## src/rtl/mkio_receiver.sv

```systemverilog
// mkio_receiver: Manchester word receiver for an MKIO / MIL-STD-1553-style link.
// Frames a 40-half-bit word (6 sync, 32 data, 2 parity), recovers the
// command/data flag from the sync polarity, checks line validity, Manchester
// coding and odd parity, and emits one rdy_rcv or err_rcv pulse per word.
//
// Ports:
//   clk       system clock
//   reset     asynchronous, active-high reset
//   DI1, DI0  line pair (positive / negative leg), asynchronous to clk
//   data_rcv  last good 16-bit word, loaded with rdy_rcv
//   cd_rcv    1 = command/status sync, 0 = data sync, loaded with rdy_rcv
//   rdy_rcv   one-cycle pulse: good word on data_rcv/cd_rcv
//   err_rcv   one-cycle pulse: word rejected
//   err_code  0 sync, 1 Manchester, 2 parity, 3 line invalid; loaded with err_rcv
//   busy_rcv  high from word start until the FSM is back in IDLE
module mkio_receiver #(
    parameter int unsigned HALF_BIT_CLKS = 8
) (
    input  logic        clk,
    input  logic        reset,
    input  logic        DI1,
    input  logic        DI0,
    output logic [15:0] data_rcv,
    output logic        cd_rcv,
    output logic        rdy_rcv,
    output logic        err_rcv,
    output logic [1:0]  err_code,
    output logic        busy_rcv
);

    localparam int unsigned CNT_W  = $clog2(HALF_BIT_CLKS);
    localparam int unsigned IDLE_W = $clog2(2 * HALF_BIT_CLKS);
    localparam int unsigned H_W    = 6;

    localparam logic [CNT_W-1:0]  CNT_MID   = CNT_W'(HALF_BIT_CLKS / 2);
    localparam logic [CNT_W-1:0]  CNT_LAST  = CNT_W'(HALF_BIT_CLKS - 1);
    localparam logic [IDLE_W-1:0] IDLE_LAST = IDLE_W'(2 * HALF_BIT_CLKS - 1);

    localparam logic [1:0] ERR_SYNC = 2'd0;
    localparam logic [1:0] ERR_MAN  = 2'd1;
    localparam logic [1:0] ERR_PAR  = 2'd2;
    localparam logic [1:0] ERR_LINE = 2'd3;

    // Half-bit clock count must be even (mid-sample point) and at least 4.
    if ((HALF_BIT_CLKS < 4) || ((HALF_BIT_CLKS % 2) != 0)) begin : g_param_check
        $error("mkio_receiver: HALF_BIT_CLKS must be even and >= 4");
    end

    typedef enum logic [1:0] {
        ST_IDLE    = 2'd0,
        ST_RX      = 2'd1,
        ST_TAIL    = 2'd2,
        ST_RECOVER = 2'd3
    } state_t;

    // Synchronizer stages
    logic d1_meta, d0_meta;
    logic s1, s0;

    // FSM and datapath registers
    state_t            state,     state_n;
    logic [CNT_W-1:0]  cnt,       cnt_n;
    logic [H_W-1:0]    hb,        hb_n;
    logic [IDLE_W-1:0] idle_cnt,  idle_cnt_n;
    logic              first,     first_n;
    logic              prev_lvl,  prev_lvl_n;
    logic [15:0]       shift,     shift_n;

    // Next values of the registered outputs
    logic [15:0] data_rcv_n;
    logic        cd_rcv_n;
    logic        rdy_rcv_n;
    logic        err_rcv_n;
    logic [1:0]  err_code_n;
    logic        busy_rcv_n;

    // Combinational helpers
    logic       line_active;
    logic       line_idle;
    logic       sample;
    logic       fail;
    logic [1:0] fail_code;

    // Two-flop synchronizer per line leg
    always_ff @(posedge clk or posedge reset) begin
        if (reset) begin
            d1_meta <= 1'b0;
            d0_meta <= 1'b0;
            s1      <= 1'b0;
            s0      <= 1'b0;
        end else begin
            d1_meta <= DI1;
            d0_meta <= DI0;
            s1      <= d1_meta;
            s0      <= d0_meta;
        end
    end

    // State and output registers
    always_ff @(posedge clk or posedge reset) begin
        if (reset) begin
            state    <= ST_IDLE;
            cnt      <= '0;
            hb       <= '0;
            idle_cnt <= '0;
            first    <= 1'b0;
            prev_lvl <= 1'b0;
            shift    <= '0;
            data_rcv <= '0;
            cd_rcv   <= 1'b0;
            rdy_rcv  <= 1'b0;
            err_rcv  <= 1'b0;
            err_code <= '0;
            busy_rcv <= 1'b0;
        end else begin
            state    <= state_n;
            cnt      <= cnt_n;
            hb       <= hb_n;
            idle_cnt <= idle_cnt_n;
            first    <= first_n;
            prev_lvl <= prev_lvl_n;
            shift    <= shift_n;
            data_rcv <= data_rcv_n;
            cd_rcv   <= cd_rcv_n;
            rdy_rcv  <= rdy_rcv_n;
            err_rcv  <= err_rcv_n;
            err_code <= err_code_n;
            busy_rcv <= busy_rcv_n;
        end
    end

    assign line_active = s1 ^ s0;
    assign line_idle   = ~s1 & ~s0;
    assign sample      = (cnt == CNT_MID);

    // Next-state and output logic
    always_comb begin
        state_n    = state;
        cnt_n      = cnt;
        hb_n       = hb;
        idle_cnt_n = idle_cnt;
        first_n    = first;
        prev_lvl_n = prev_lvl;
        shift_n    = shift;
        data_rcv_n = data_rcv;
        cd_rcv_n   = cd_rcv;
        rdy_rcv_n  = 1'b0;
        err_rcv_n  = 1'b0;
        err_code_n = err_code;
        busy_rcv_n = busy_rcv;
        fail       = 1'b0;
        fail_code  = ERR_LINE;

        unique case (state)
            ST_IDLE: begin
                // The first active cycle is cnt=0 of half-bit 0.
                if (line_active) begin
                    state_n    = ST_RX;
                    cnt_n      = CNT_W'(1);
                    hb_n       = '0;
                    first_n    = s1;
                    busy_rcv_n = 1'b1;
                end
            end

            ST_RX: begin
                if (cnt == CNT_LAST) begin
                    cnt_n = '0;
                    hb_n  = hb + H_W'(1);
                end else begin
                    cnt_n = cnt + CNT_W'(1);
                end

                if (sample) begin
                    if (!line_active) begin
                        fail      = 1'b1;
                        fail_code = ERR_LINE;
                    end else if (hb < H_W'(3)) begin
                        if (s1 != first) begin
                            fail      = 1'b1;
                            fail_code = ERR_SYNC;
                        end
                    end else if (hb < H_W'(6)) begin
                        if (s1 == first) begin
                            fail      = 1'b1;
                            fail_code = ERR_SYNC;
                        end
                    end else if (hb < H_W'(38)) begin
                        // Even half-bit carries the data level, odd one its complement.
                        if (!hb[0]) begin
                            shift_n    = {shift[14:0], s1};
                            prev_lvl_n = s1;
                        end else if (s1 == prev_lvl) begin
                            fail      = 1'b1;
                            fail_code = ERR_MAN;
                        end
                    end else if (hb == H_W'(38)) begin
                        prev_lvl_n = s1;
                    end else begin
                        // Half-bit 39: prev_lvl holds the parity bit.
                        if (s1 == prev_lvl) begin
                            fail      = 1'b1;
                            fail_code = ERR_MAN;
                        end else if (!(^{shift, prev_lvl})) begin
                            fail      = 1'b1;
                            fail_code = ERR_PAR;
                        end else begin
                            data_rcv_n = shift;
                            cd_rcv_n   = ~first;
                            rdy_rcv_n  = 1'b1;
                            state_n    = ST_TAIL;
                        end
                    end
                end

                if (fail) begin
                    err_rcv_n  = 1'b1;
                    err_code_n = fail_code;
                    idle_cnt_n = '0;
                    state_n    = ST_RECOVER;
                end
            end

            ST_TAIL: begin
                // Let the last half-bit run out before accepting a new word.
                if (cnt == CNT_LAST) begin
                    cnt_n      = '0;
                    state_n    = ST_IDLE;
                    busy_rcv_n = 1'b0;
                end else begin
                    cnt_n = cnt + CNT_W'(1);
                end
            end

            ST_RECOVER: begin
                // Require a run of idle cycles so the rest of a bad word is ignored.
                if (line_idle) begin
                    if (idle_cnt == IDLE_LAST) begin
                        idle_cnt_n = '0;
                        state_n    = ST_IDLE;
                        busy_rcv_n = 1'b0;
                    end else begin
                        idle_cnt_n = idle_cnt + IDLE_W'(1);
                    end
                end else begin
                    idle_cnt_n = '0;
                end
            end

            default: begin
                state_n = ST_IDLE;
            end
        endcase
    end

endmodule

```

## config.mk

```make
export PLATFORM = asap7
export DESIGN_NAME = mkio_receiver
export DESIGN_NICKNAME = d
export VERILOG_FILES = /design/src/rtl/mkio_receiver.sv
export SDC_FILE = /design/constraint.sdc
export NUM_CORES = 1
export LEC_CHECK = 0
export BUFFER_PORTS_ARGS = -buffer_cell BUFx2_ASAP7_75t_R
export CAP_MARGIN = 20
export CORE_MARGIN = 1.5
export CORE_UTILIZATION = 56
export CORNER = BC
export CTS_BUF_LIST = BUFx8_ASAP7_75t_R
export DETAILED_ROUTE_END_ITERATION = 6
export HOLD_SLACK_MARGIN = 8.0
export PLACE_DENSITY = 0.8
export SYNTH_ARGS = -nofsm -noshare
export SYNTH_HDL_FRONTEND = slang
export SYNTH_SLANG_ARGS = --single-unit
```

## constraint.sdc

```tcl
# times in ps, capacitances in fF
create_clock -name clk -period 245 [get_ports clk]
set_clock_uncertainty 15 [all_clocks]
set_input_delay 73.5 -clock clk [delete_from_list [all_inputs] [get_ports clk]]
set_output_delay 73.5 -clock clk [all_outputs]
set_load 5 [all_outputs]
```

Yosys cells after proc, flatten, opt, wreduce, memory -nomap -nowiden
Cells that the tools add are included. W data, S select, Z words.

Multiplexer cells: 68. Magnitude comparators: 3. Reductions and logical operators: 18. Bitwise gates (word level): 11. Add/sub/neg operators: 3. Equality and inequality tests: 25.

Operator list (number): $mux W2 (24); $mux W1 (32); $ne A3 B3 Y1 const B (8); $reduce_xor A17 Y1 (1); $ne A2 B2 Y1 const B (7); $reduce_and A7 Y1 (2); $mux W4 (3); $mux W6 (2); $pmux W6 S2 (1); $reduce_and A12 Y1 (1); $not A1 Y1 (9); $reduce_and A9 Y1 (1); $pmux W2 S4 (1); $pmux W4 S2 (1); $reduce_and A2 Y1 (4); $reduce_bool A2 Y1 (4); $add A6 B1 Y6 const B (1); $eq A3 B3 Y1 const B (2); $eq A6 B6 Y1 const B (1); $lt A6 B2 Y1 const B (1); $lt A6 B3 Y1 const B (1); $lt A6 B6 Y1 const B (1); $mux W3 (2); $pmux W3 S2 (1); other kinds (15) (17).

Output and inout bits: 22. Word-level logic and storage cells: 145. Input bits: 4. Register bits after elaboration: 59.

Longest topological paths before layout
Gate-level depths: netlist of the first run.

Depth after elaboration: 12. Gate-level depth with buffers: 9. Gate-level depth less buffers: 7.

Worst setup path after synthesis of the first run
OpenSTA, ideal clock, no wires.

Path kind: reg2reg. From: register shift[14]. To: register idle_cnt[0]. Arrival time: 213.2 ps. Cell stages (with the launch flop): 8. Setup time: 14.9 ps. Setup slack: 1.9 ps. Required time: 215.1 ps. Clock period less this slack: 243.1 ps. Cells stage by stage: DFFASRHQNx1 -> XOR2x2 -> XNOR2x1 -> XNOR2x1 -> XNOR2x1 -> XNOR2x1 -> OA31x2 -> AO221x1.

Cells in the longest elaborated chain, start to end: 12.

Ends and longest elaborated chain: start, declared (line 67) `logic [15:0] shift, shift_n;`; start signal, assigned (line 122) `shift <= shift_n;`; $reduce_xor A17 Y1 (line 204) `end else if (!(^{shift, prev_lvl})) begin`; $mux W1 (line 204); $mux W1 (line 201) `if (s1 == prev_lvl) begin`; $mux W1 (line 197) `end else if (hb == H_W'(38)) begin`; $mux W1 (line 188) `end else if (hb < H_W'(38)) begin`; $mux W1 (line 183) `end else if (hb < H_W'(6)) begin`; $mux W1 (line 178) `end else if (hb < H_W'(3)) begin`; $mux W1 (line 175) `if (!line_active) begin`; $mux W1 (line 174) `if (sample) begin`; $mux W1 (line 154) `unique case (state)`; $ne A2 B2 Y1 (no source line); $reduce_and A2 Y1 (no source line); end signal, assigned (line 119) `idle_cnt <= idle_cnt_n;`; end, declared (line 64) `logic [IDLE_W-1:0] idle_cnt, idle_cnt_n;`.

Every way passes these cells. The select of a mux whose other input is x is not followed. A chain may end at the register's enable or synchronous reset.

Worst setup path after layout of the first run
From: register shift[6]. To: register err_code[0].

Cells in the longest elaborated chain, start to end: 11. Elaborated cells on any way between the ends: 19. Classes of those cells: 17 x mux; 2 x reduce/logical.

Ends and longest elaborated chain: $reduce_xor A17 Y1 (*) (line 204); $mux W1 (line 204); $mux W1 (line 201); $mux W1 (line 197); $mux W1 (line 188); $mux W1 (line 183); $mux W1 (line 178); $mux W1 (line 175); $mux W1 (line 174); $mux W1 (line 154); $reduce_and A2 Y1 (no source line); end signal, assigned (line 127) `err_code <= err_code_n;`; end, declared (line 27) `output logic [1:0] err_code,`.

Mark *: on every way between the ends. The rest lies on a longest branch, timed or not. The select of a mux whose other input is x is not followed.

==> results of run 1 <==
==> placed cells by master (no fill, tap or decap), types with 2 or more instances in the layout <==
cell         netlist  layout
BUFx8              0      10
AOI21x1           36      36
XNOR2x2           12      12
NOR2x1             9       9
OA211x2            7       7
OAI21x1            8       8
AND3x1            23      23
AO21x1            12      12
XOR2x2             5       5
AO221x1            4       4
XNOR2x1            6       6
INVx3              1       3
DFFASRHQNx1       59      59
BUFx2              7      25
INVx4              0       2
NAND2x1            9       9
OR4x1              3       3
OR3x1              8       8
OA33x2             2       2
OR2x2              7       7
BUFx3              3      40
OA21x2             8       8
BUFx6f             3       5
AND4x1             2       2
AND2x2            28      28
TIEHIx1            1      59
INVx1             40      40
NAND2x2            2       2
==> power groups by stage <==
| stage | logic, uW | clock network [uW] | registers [uW] |
|---|---|---|---|
| final | 423 | 351 | 339 |
| after floorplan | 339 | 0 | 347 |
| after global placement | 413 | 0 | 343 |
| after detailed placement | 416 | 0 | 344 |
| after CTS | 417 | 354 | 339 |
| after global routing | 441 | 367 | 342 |
==> worst max-delay path by stage <==
stage / from / to / slack, ps / cells after the start
3_3_place_gp: shift[14] / idle_cnt[0] / 6 / 7
2_1_floorplan: shift[14] / idle_cnt[0] / 2 / 7
5_1_grt: shift[6] / err_code[0] / -3 / 8
3_5_place_dp: shift[14] / idle_cnt[0] / 4 / 7
6_report: shift[6] / err_code[0] / 1 / 8
4_1_cts: shift[14] / idle_cnt[0] / 0.6 / 7
==> registers in the layout (all words and copies together), names as in the netlist <==
register and cells:
err_rcv 1, prev_lvl 1, err_code 2, idle_cnt 4, d0_meta 1, data_rcv 16
cd_rcv 1, rdy_rcv 1, first 1, state 2, s0 1, s1 1
hb 6, d1_meta 1, shift 16, busy_rcv 1, cnt 3
==> cells by family after synthesis <==
family | after synthesis
xor+xnor | 23
compound gates | 81
buf+inv | 54
other cells | 1
flops | 59
simple gates | 94
==> Yosys cell counts <==
cell type / count / area (um2)
OR3x1: 8 / 0.700
TIEHIx1: 1 / 0.0437
OA31x2: 1 / 0.219
XNOR2x1: 6 / 1.05
OR2x2: 7 / 0.612
XOR2x2: 5 / 0.802
AO221x1: 4 / 0.583
NAND2x2: 2 / 0.292
XNOR2x2: 12 / 1.92
OR4x1: 3 / 0.306
AND5x1: 1 / 0.117
AND2x2: 28 / 2.45
AOI21x1: 36 / 4.20
AND4x1: 2 / 0.204
BUFx3: 3 / 0.262
OAI21x1: 8 / 0.933
AO22x1: 1 / 0.131
BUFx2: 7 / 0.510
INVx3: 1 / 0.0729
DFFASRHQNx1: 59 / 22.4
OA21x2: 8 / 0.816
NAND3x1: 1 / 0.160
NAND2x1: 9 / 0.787
AOI211x1: 1 / 0.175
AO32x1: 1 / 0.117
AND2x4: 1 / 0.146
AND3x1: 23 / 2.01
OA33x2: 2 / 0.292
OA211x2: 7 / 0.816
AO21x1: 12 / 1.05
BUFx6f: 3 / 0.437
INVx1: 40 / 1.75
NOR2x1: 9 / 0.787
==> per-layer routing <==
layer  vias up  wire [um]  share of wire
M1        1222          -              -
M5           0         18          0.022
M6           0          0              0
M3         155        434           0.54
M4          26         65          0.081
M7           -          0              0
M2        1780        283           0.35
==> layout make-up <==
class,instances,area [um2]
inverters,41,1.82
well taps,66,1.92
tie cells,59,2.58
multi-input cells,198,21.7
flip-flops and latches,59,22.4
fillers,394,22.5
clock inverters,6,0.481
clock buffers,10,1.75
repair buffers,71,6.17
==> critical path: stages, from the launching register on <==
cell,delay (ps)
DFFASRHQNx1,44
XOR2x2,29
XNOR2x1,17
XNOR2x1,18
XNOR2x1,21
XNOR2x1,27
BUFx3,23
OA21x2,16
OA33x2,18
==> stage by stage <==
stage / area [um2] / total power [uW] / hold WS [ps]
2_1_floorplan: 49.7 / 686 / 15.8
3_3_place_gp: 56.0 / 756 / 15.9
3_5_place_dp: 56.0 / 760 / 16.1
4_1_cts: 58.2 / 1110 / 15.7
5_1_grt: 58.8 / 1150 / 15.1
6_report: 58.8 / 1110 / 15.6
==> what timing repair did <==
item | CTS | global route
endpoints found under the setup margin | 0 | 15
setup buffers | 0 | 6
resized for setup | 0 | 1
==> metrics.txt, run 1 <==
run status complete, no violations; largest family of logic cells by synthesized area compound AO/OA/AOI/OAI gates; post-route minimum period 244 ps; Netlist Area Pre-Place 47.1 um2; syn_area_per_cell 0.151 um2; via/cell ratio ~6.2; placed insts a little under 500; # hold bufs at CTS 0; share of cells above drive strength 1 0.363; CP Max Fanout 6; Fin. Hold Viols 0; Worst-path clk slew ~11 ps; Startpoint Class register; Clock power frac 0.315; Inserted Diodes 0; PnR worst setup slack approximately 1 ps; Clock Sink Count 59; HPWL Detailed 584 um; Root Driver BUFx8; R2R setup slack 1 ps; Cells after Synth 312; DR WL/cell 1.57 um; f_max 4100 MHz; Worst EP required 256 ps; Global Route Usage Sum 0.0696; Hold Path Cell Cnt 1; Vias 3183; worst min path class register to register; GR Layer Usage M2 0.147; worst endpoint data arrival time 255 ps; M3 usage 0.152; area share of and/or/nand/nor cells after synthesis 0.182; Netlist cell types 33; fin cells 510; area fraction in compound gates after synthesis 0.198; GRT Residual Overflow 0; largest net degree at the start of global routing 60; Min-Delay Endpoint s0; Yosys Warn Count 1; total net switching power between 400 and 500 uW; DRC 0; DRT Pass-1 Iters 4; Pins Over Slew Limit 0; Setup violations, final 0; Total Neg Setup Slack 0 ps; sequential fraction of the synthesis area 0.475; GRT Max-Usage Layer M3; Initial DRC Count 63; Gate power share 0.380; DP Worst Slack 3.64 ps; H-tree level count 3; RR Endpoint err_code[0]; XOR/XNOR Fraction of Synth Area 0.0801; Worst VDD drop 7.33 mV; Power Density 18900 mW/mm2; Slew @ Worst Pin between 100 and 150 ps; clk buf depth 2; core area 81.3 um2; synth-to-layout area growth 24.7%; adder-cell share of the synthesized area 0; Max Cap Viol 0; sw frac 0.366; Antenna Nets Post-Route 0; hold path startpoint d0_meta; worst setup path class register to register; cell leakage power 0.0329 uW; unrepaired setup endpoints after global routing yes; Die Wd 12.2 um; Int Power 706 uW; Final nets 443; worst skew pair latency about 40 ps; critical path endpoint category register; routing usage on M4 0.0229; Post-Route Utilization 0.723; Core Rows 33; Routed WL between 800 and 900 um; Synth Register Bits 59; CTS Buf Count 9; reg2reg path depth 8; io pins 26; Final GP Congestion around 0.55; die area 148 um2; slew margin rel. 0.548; vias in the first global route about 3000; RR Startpoint shift[6]; die height between 10 and 15 um; crit share post-route 0.996; Initial Util 0.580; I/O Buffers 25; sequential power share 0.304; first-pass GRT wire length 1.37 mm; CTS tree done
Note: power is estimated with default switching activity, not from simulation.
==> run 2, diff against run 1 <==
==> constraint.sdc (replaced) <==
# times in ps, capacitances in fF
create_clock -name clk -period 245 [get_ports clk]
set_clock_uncertainty 15 [all_clocks]
set_input_delay 24.5 -clock clk [delete_from_list [all_inputs] [get_ports clk]]
set_output_delay 24.5 -clock clk [all_outputs]
set_load 5 [all_outputs]
==> run 2 against run 1 <==
  * Hold slack worse by 1.3 ps
  * Wire length up 5.4%
  * Register-to-register slack about the same
  * Worst setup slack better by 0.14 ps
  * Design area is 0.50% higher
  * Combinational power shrank 2%
  * Global-route usage increased by 0.26 points
  * Sequential cell count is the same
  * Critical path type unchanged
  * Highest routed layer unchanged
==> metrics.txt, run 2 (synthesized netlist as in run 1, its figures left out) <==
Antenna Nets Post-Route 0 (unchanged); Clock Sink Count 59 (unchanged); Vias 3325 (+4.5%); DR WL/cell 1.64 um (+3.9%); run status complete, no violations; largest net degree at the start of global routing 39 (-35%); H-tree level count 3 (unchanged); clk buf depth 2 (unchanged); reg2reg path depth 8 (unchanged); vias in the first global route 3042 (+1.8%); PnR worst setup slack 1.16 ps (+0.137 ps); post-route minimum period 244 ps (-0.137 ps); Initial Util 0.580 (unchanged); finished layout cell area 59.1 um2 (+0.50%); Top Registers data_rcv: 16 flops, shift: 16 flops, hb: 6 flops; Power Density 18900 mW/mm2 (-0.24%); crit-path most repeated cell XNOR2x1; Worst VDD drop 7.07 mV (-3.6%); unrepaired setup endpoints after global routing yes; core area 81.3 um2 (unchanged); first-pass GRT wire length 1.40 mm (+1.9%); io pins 26 (unchanged); Root Driver BUFx8; worst setup path class register to register; Slew @ Worst Pin 118 ps (-26.8 ps); worst endpoint data arrival time 255 ps (about the same); Fin. Hold Viols 0 (unchanged); die area 148 um2 (unchanged); HPWL Detailed 627 um (+7.3%); f_max 4100 MHz (about the same); WHS 14.3 ps (-1.28 ps); cell leakage power 0.0327 uW (-0.75%); via/cell ratio 6.43 (+3.0%); total power 1120 uW (+0.26%); Final nets 450 (+1.6%); placed insts 488 (unchanged); Startpoint Class register; Die Wd 12.2 um (unchanged); Worst-path clk slew 12 ps (about the same); DRC 0 (unchanged); Global Route Usage Sum 0.0721 (+0.00256); CP Max Fanout 7 (+1); Slowest-stage cell, CP DFFASRHQNx1; largest stage delay on the critical path 44 ps (about the same); Worst EP required 256 ps (about the same); crit share post-route 0.995 (about the same); Routed WL 846 um (+5.4%); synth-to-layout area growth 25.3%; dpl cell area 55.8 um2 (-0.31%); Initial DRC Count 103 (+63%); DP Worst Slack 4.14 ps (+0.506 ps); Inserted Diodes 0 (unchanged); Setup violations, final 0 (unchanged); worst min path class register to register; Core Rows 33 (unchanged); CP Cell Sequence XOR2x2 > XNOR2x1 > XNOR2x1 > XNOR2x1 > XNOR2x1 > BUFx3 > OA21x2 > OA33x2; GRT Residual Overflow 0 (unchanged); CTS tree done; Pins Over Slew Limit 0 (unchanged); I/O Buffers 25 (unchanged); Hold Path Cell Cnt 1 (unchanged); Final GP Congestion 0.548 (-0.15%); most frequent cells in the layout DFFASRHQNx1 (59), TIEHIx1 (59), INVx1 (40), BUFx3 (40), AOI21x1 (36); worst skew pair latency 40 ps (about the same); share of cells above drive strength 1 0.373 (+0.00989); DRT Pass-1 Iters 2 (-2); die height 12.2 um (unchanged); slew margin rel. 0.632 (+0.0837); CTS Buf Count 9 (unchanged); fin cells 517 (+1.4%); Max Cap Viol 0 (unchanged); critical path endpoint category register
==> run 2: cell count changes in the layout (fill, tap and decap cells not counted), sizes merged <==
cell	before	now
BUF	81	88
==> run 2: layout make-up <==
class,instances,area [um2]
Tie cell,59,2.58
Inverter,41,1.82
Sequential cell,59,22.4
Fill cell,382,22.2
Tap cell,66,1.92
Clock buffer,10,1.75
Multi-Input combinational cell,198,21.7
Clock inverter,6,0.481
Timing Repair Buffer,78,6.46
==> run 2: routing by layer <==
| metal | GRT usage | part of all wire | vias to the layer above | wire length, um |
|---|---|---|---|---|
| M1 | - | - | 1236 | - |
| M3 | 0.160 | 0.55 | 192 | 467 |
| M5 | 0.0181 | 0.027 | 0 | 23 |
| M2 | 0.145 | 0.33 | 1861 | 280 |
| M4 | 0.0277 | 0.087 | 36 | 74 |
| M6 | 0 | 0 | 0 | 0 |
| M7 | 0 | 0 | - | 0 |
==> run 2: worst max-delay path, delay by kind of cell (launching register included) <==
family,cells,cell delay (ps)
compound gates,2,35
xor+xnor,5,112
buf+inv,1,23
flops,1,44
==> run 2: timing repair <==
item,CTS,global route
endpoints found under the hold margin,61,0
setup endpoints to repair,0,15
setup buffers,0,3
hold buffers,10,0
resized for setup,0,1
==> run 2: stage by stage <==
stage	setup TNS, ps	util
CTS	0	0.723
global route	-6.40	0.726
detailed placement	0	0.686
finish	0	0.726
global placement	0	0.686
floorplan	0	-
==> run 2: final timing paths <==
| kind | startpoint | endpoint | slack (ps) |
|---|---|---|---|
| setup / recovery | shift[6] | err_code[0] | 1 |
| hold / removal | d1_meta | s1 | 14 |
| setup reg to reg | shift[6] | err_code[0] | 1 |
| hold reg to reg | d1_meta | s1 | 14 |
| max in group asynchronous | reset | prev_lvl | 161 |
| min in group asynchronous | reset | busy_rcv | 16 |
==> run 2: power by group <==
part           switching (uW)  internal (uW)
registers                47.5            300
clock network             155            197
logic                     210            206
total                     412            703
==> run 3, diff against run 2 <==
- CELL_PAD_IN_SITES_DETAIL_PLACEMENT: unset -> 1
- CELL_PAD_IN_SITES_GLOBAL_PLACEMENT: unset -> 1
- CORE_UTILIZATION: 56 -> 46
- CTS_BUF_LIST: BUFx8_ASAP7_75t_R -> BUFx2_ASAP7_75t_R BUFx4_ASAP7_75t_R BUFx8_ASAP7_75t_R
- PLACE_DENSITY: 0.8 -> unset
- PLACE_DENSITY_LB_ADDON: unset -> 0.1
==> run 3 against run 2 <==
  * Worst setup slack hardly changed
  * Sequential cell count stayed put
  * Clock-buffer cell count is 2 higher
  * Core utilization is 14 points lower
  * First-iteration DRC count is 39% lower
  * Sequential power is 3% lower
  * Highest routed layer unchanged
==> metrics.txt, run 3 (synthesized netlist as in run 1, its figures left out) <==
Root Driver BUFx2; CTS Buf Count 9 (unchanged); worst skew pair latency 46 ps (+6 ps); Pins Over Slew Limit 0 (unchanged); M3 wire length 486 um (+4.1%); CP Max Fanout 6 (-1); core area 101 um2 (+24%); run status complete, no violations; Vias 3280 (-1.4%); GRT Max-Usage Layer M3; cell leakage power 0.0321 uW (-1.9%); share of cells above drive strength 1 0.377 (+0.00415); reg2reg path depth 8 (unchanged); R2R setup slack 1 ps (about the same); first-pass GRT wire length 1.50 mm (+7.4%); f_max 4100 MHz (about the same); Worst-path clk slew 23 ps (+12 ps); die height 13.1 um (+7.8%); DRT Pass-1 Iters 4 (+2); CTS tree done; Setup violations, final 0 (unchanged); Gate power share 0.434 (+0.062); Fin. Hold Viols 0 (unchanged); Worst VDD drop 7.35 mV (+3.9%); most frequent cells in the layout DFFASRHQNx1 (59), TIEHIx1 (59), BUFx2 (47); Routed WL 901 um (+6.5%); worst min path class primary input to asynchronous set/reset pin; M4 Routed Length 37 um (-50%); total power 997 uW (-11%); fill count 746 (+95%); post-route minimum period 244 ps (+0.0264 ps); Int Power 601 uW (-15%); GRT Residual Overflow 0 (unchanged); vias in the first global route 3162 (+3.9%); Initial Util 0.467 (-0.112); Clock Sink Count 59 (unchanged); Clock power frac 0.227 (-0.089); HPWL Detailed 639 um (+2.0%); Inserted Diodes 0 (unchanged); Post-Route Utilization 0.582 (-0.144); Final GP Congestion 0.531 (-3.1%); GR Layer Usage M2 0.137 (-0.00766); crit share post-route 0.995 (about the same); Worst EP required 261 ps (+5 ps); Max Cap Viol 0 (unchanged); DP Worst Slack -1.84 ps (-5.98 ps); slew margin rel. 0.537 (-0.0946); RR Startpoint shift[4]; clk buf depth 2 (unchanged); Initial DRC Count 63 (-39%); sw frac 0.397 (+0.0278); Antenna Nets Post-Route 0 (unchanged); PnR worst setup slack 1.13 ps (-0.0264 ps); routing usage on M4 0.0182 (-0.00942); Die Wd 13.1 um (+7.8%); crit-path most repeated cell XNOR2x1; I/O Buffers 25 (unchanged); Slowest-stage cell, CP DFFASRHQNx1; DR WL/cell 1.71 um (+4.3%); total net switching power 396 uW (-3.9%); sequential power share 0.339 (+0.027); die area 172 um2 (+16%); critical path endpoint category register; worst endpoint data arrival time 260 ps (+5 ps); unrepaired setup endpoints after global routing yes; Total Neg Setup Slack 0 ps (unchanged); via/cell ratio 6.21 (-3.4%); Top Registers data_rcv: 16 flops, shift: 16 flops, hb: 6 flops; RR Endpoint state[1]; Startpoint Class register; CP Cell Sequence XNOR2x2 > XNOR2x1 > XNOR2x1 > XNOR2x1 > XNOR2x1 > OA31x2 > BUFx3 > OAI21x1; Power Density 17000 mW/mm2 (-10%); worst setup path class register to register; H-tree level count 3 (unchanged); io pins 26 (unchanged); Slew @ Worst Pin 148 ps (+30.3 ps); M2 wire length 350 um (+25%); Global Route Usage Sum 0.0661 (-0.00603); DRC 0 (unchanged); largest net degree at the start of global routing 60 (+54%); synth-to-layout area growth 24.7%; Final nets 453 (+0.67%); largest stage delay on the critical path 48 ps (+4 ps); Core Rows 37 (+12%); M3 usage 0.142 (-0.0177)
[run 3: changes by cell type in the layout (fill, tap and decap cells not counted)]
cell and change:
BUFx2 +12, BUFx8 -9, BUFx6f +3, BUFx4f -1, INVx3 -1, INVx5 -1
[run 3: per-stage QoR]
step | cells | cell area (um2) | hold WS, ps
global route | 528 | 58.7 | 11.9
global placement | 495 | 56.0 | 10.7
finish | 528 | 58.7 | 10.3
CTS | 524 | 58.3 | 14.0
detailed placement | 495 | 56.0 | 10.8
floorplan | 370 | 49.7 | -0.472
[run 3: cell type report]
type / instances / area, um2 / area share
Timing Repair Buffer: 81 / 6.85 / 0.117
Tie cell: 59 / 2.58 / 0.0439
Inverter: 41 / 1.82 / 0.0310
Clock inverter: 4 / 0.306 / 0.00521
Tap cell: 74 / 2.16 / 0.0367
Sequential cell: 59 / 22.4 / 0.381
Multi-Input combinational cell: 198 / 21.7 / 0.369
Clock buffer: 12 / 0.977 / 0.0166
[run 3: repair_timing]
action / in CTS / in global routing
setup buffers: 2 / 4
gates resized for setup: 2 / 2
endpoints found under the setup margin: 18 / 34
endpoints found under the hold margin: 61 / 0
pin swaps: 2 / 10
hold buffers: 11 / 0
[run 3: worst max-delay path, delay by kind of cell (launching register included)]
family                    cells  cell delay (ps)
xor gates and xnor gates      5              111
buffers and inverters         1               17
DFF                           1               48
AOI/OAI and AO/OA             2               36
[run 3: power groups by stage]
stage / clock, uW / combinational [uW] / sequential, uW
final: 226 / 433 / 338
after global routing: 243 / 452 / 342
after CTS: 229 / 423 / 342
after detailed placement: 0 / 415 / 350
after global placement: 0 / 410 / 349
after floorplan: 0 / 339 / 347
[run 3: per-layer routing]
layer | vias up | share of wire
M1 | 1242 | -
M2 | 1916 | 0.39
M5 | 0 | 0.029
M6 | 0 | 0
M4 | 31 | 0.041
M3 | 91 | 0.54
M7 | - | 0
[run 3: worst max path at each step]
| stage | endpoint | slack, ps | depth (start not counted) | from |
|---|---|---|---|---|
| floorplan | idle_cnt[0] | 2 | 7 | shift[14] |
| global placement | cd_rcv | 3 | 8 | shift[14] |
| detailed placement | cd_rcv | -2 | 8 | shift[14] |
| CTS | idle_cnt[0] | -0.06 | 7 | shift[6] |
| global route | err_rcv | -4 | 8 | shift[4] |
| finish | state[1] | 1 | 8 | shift[4] |
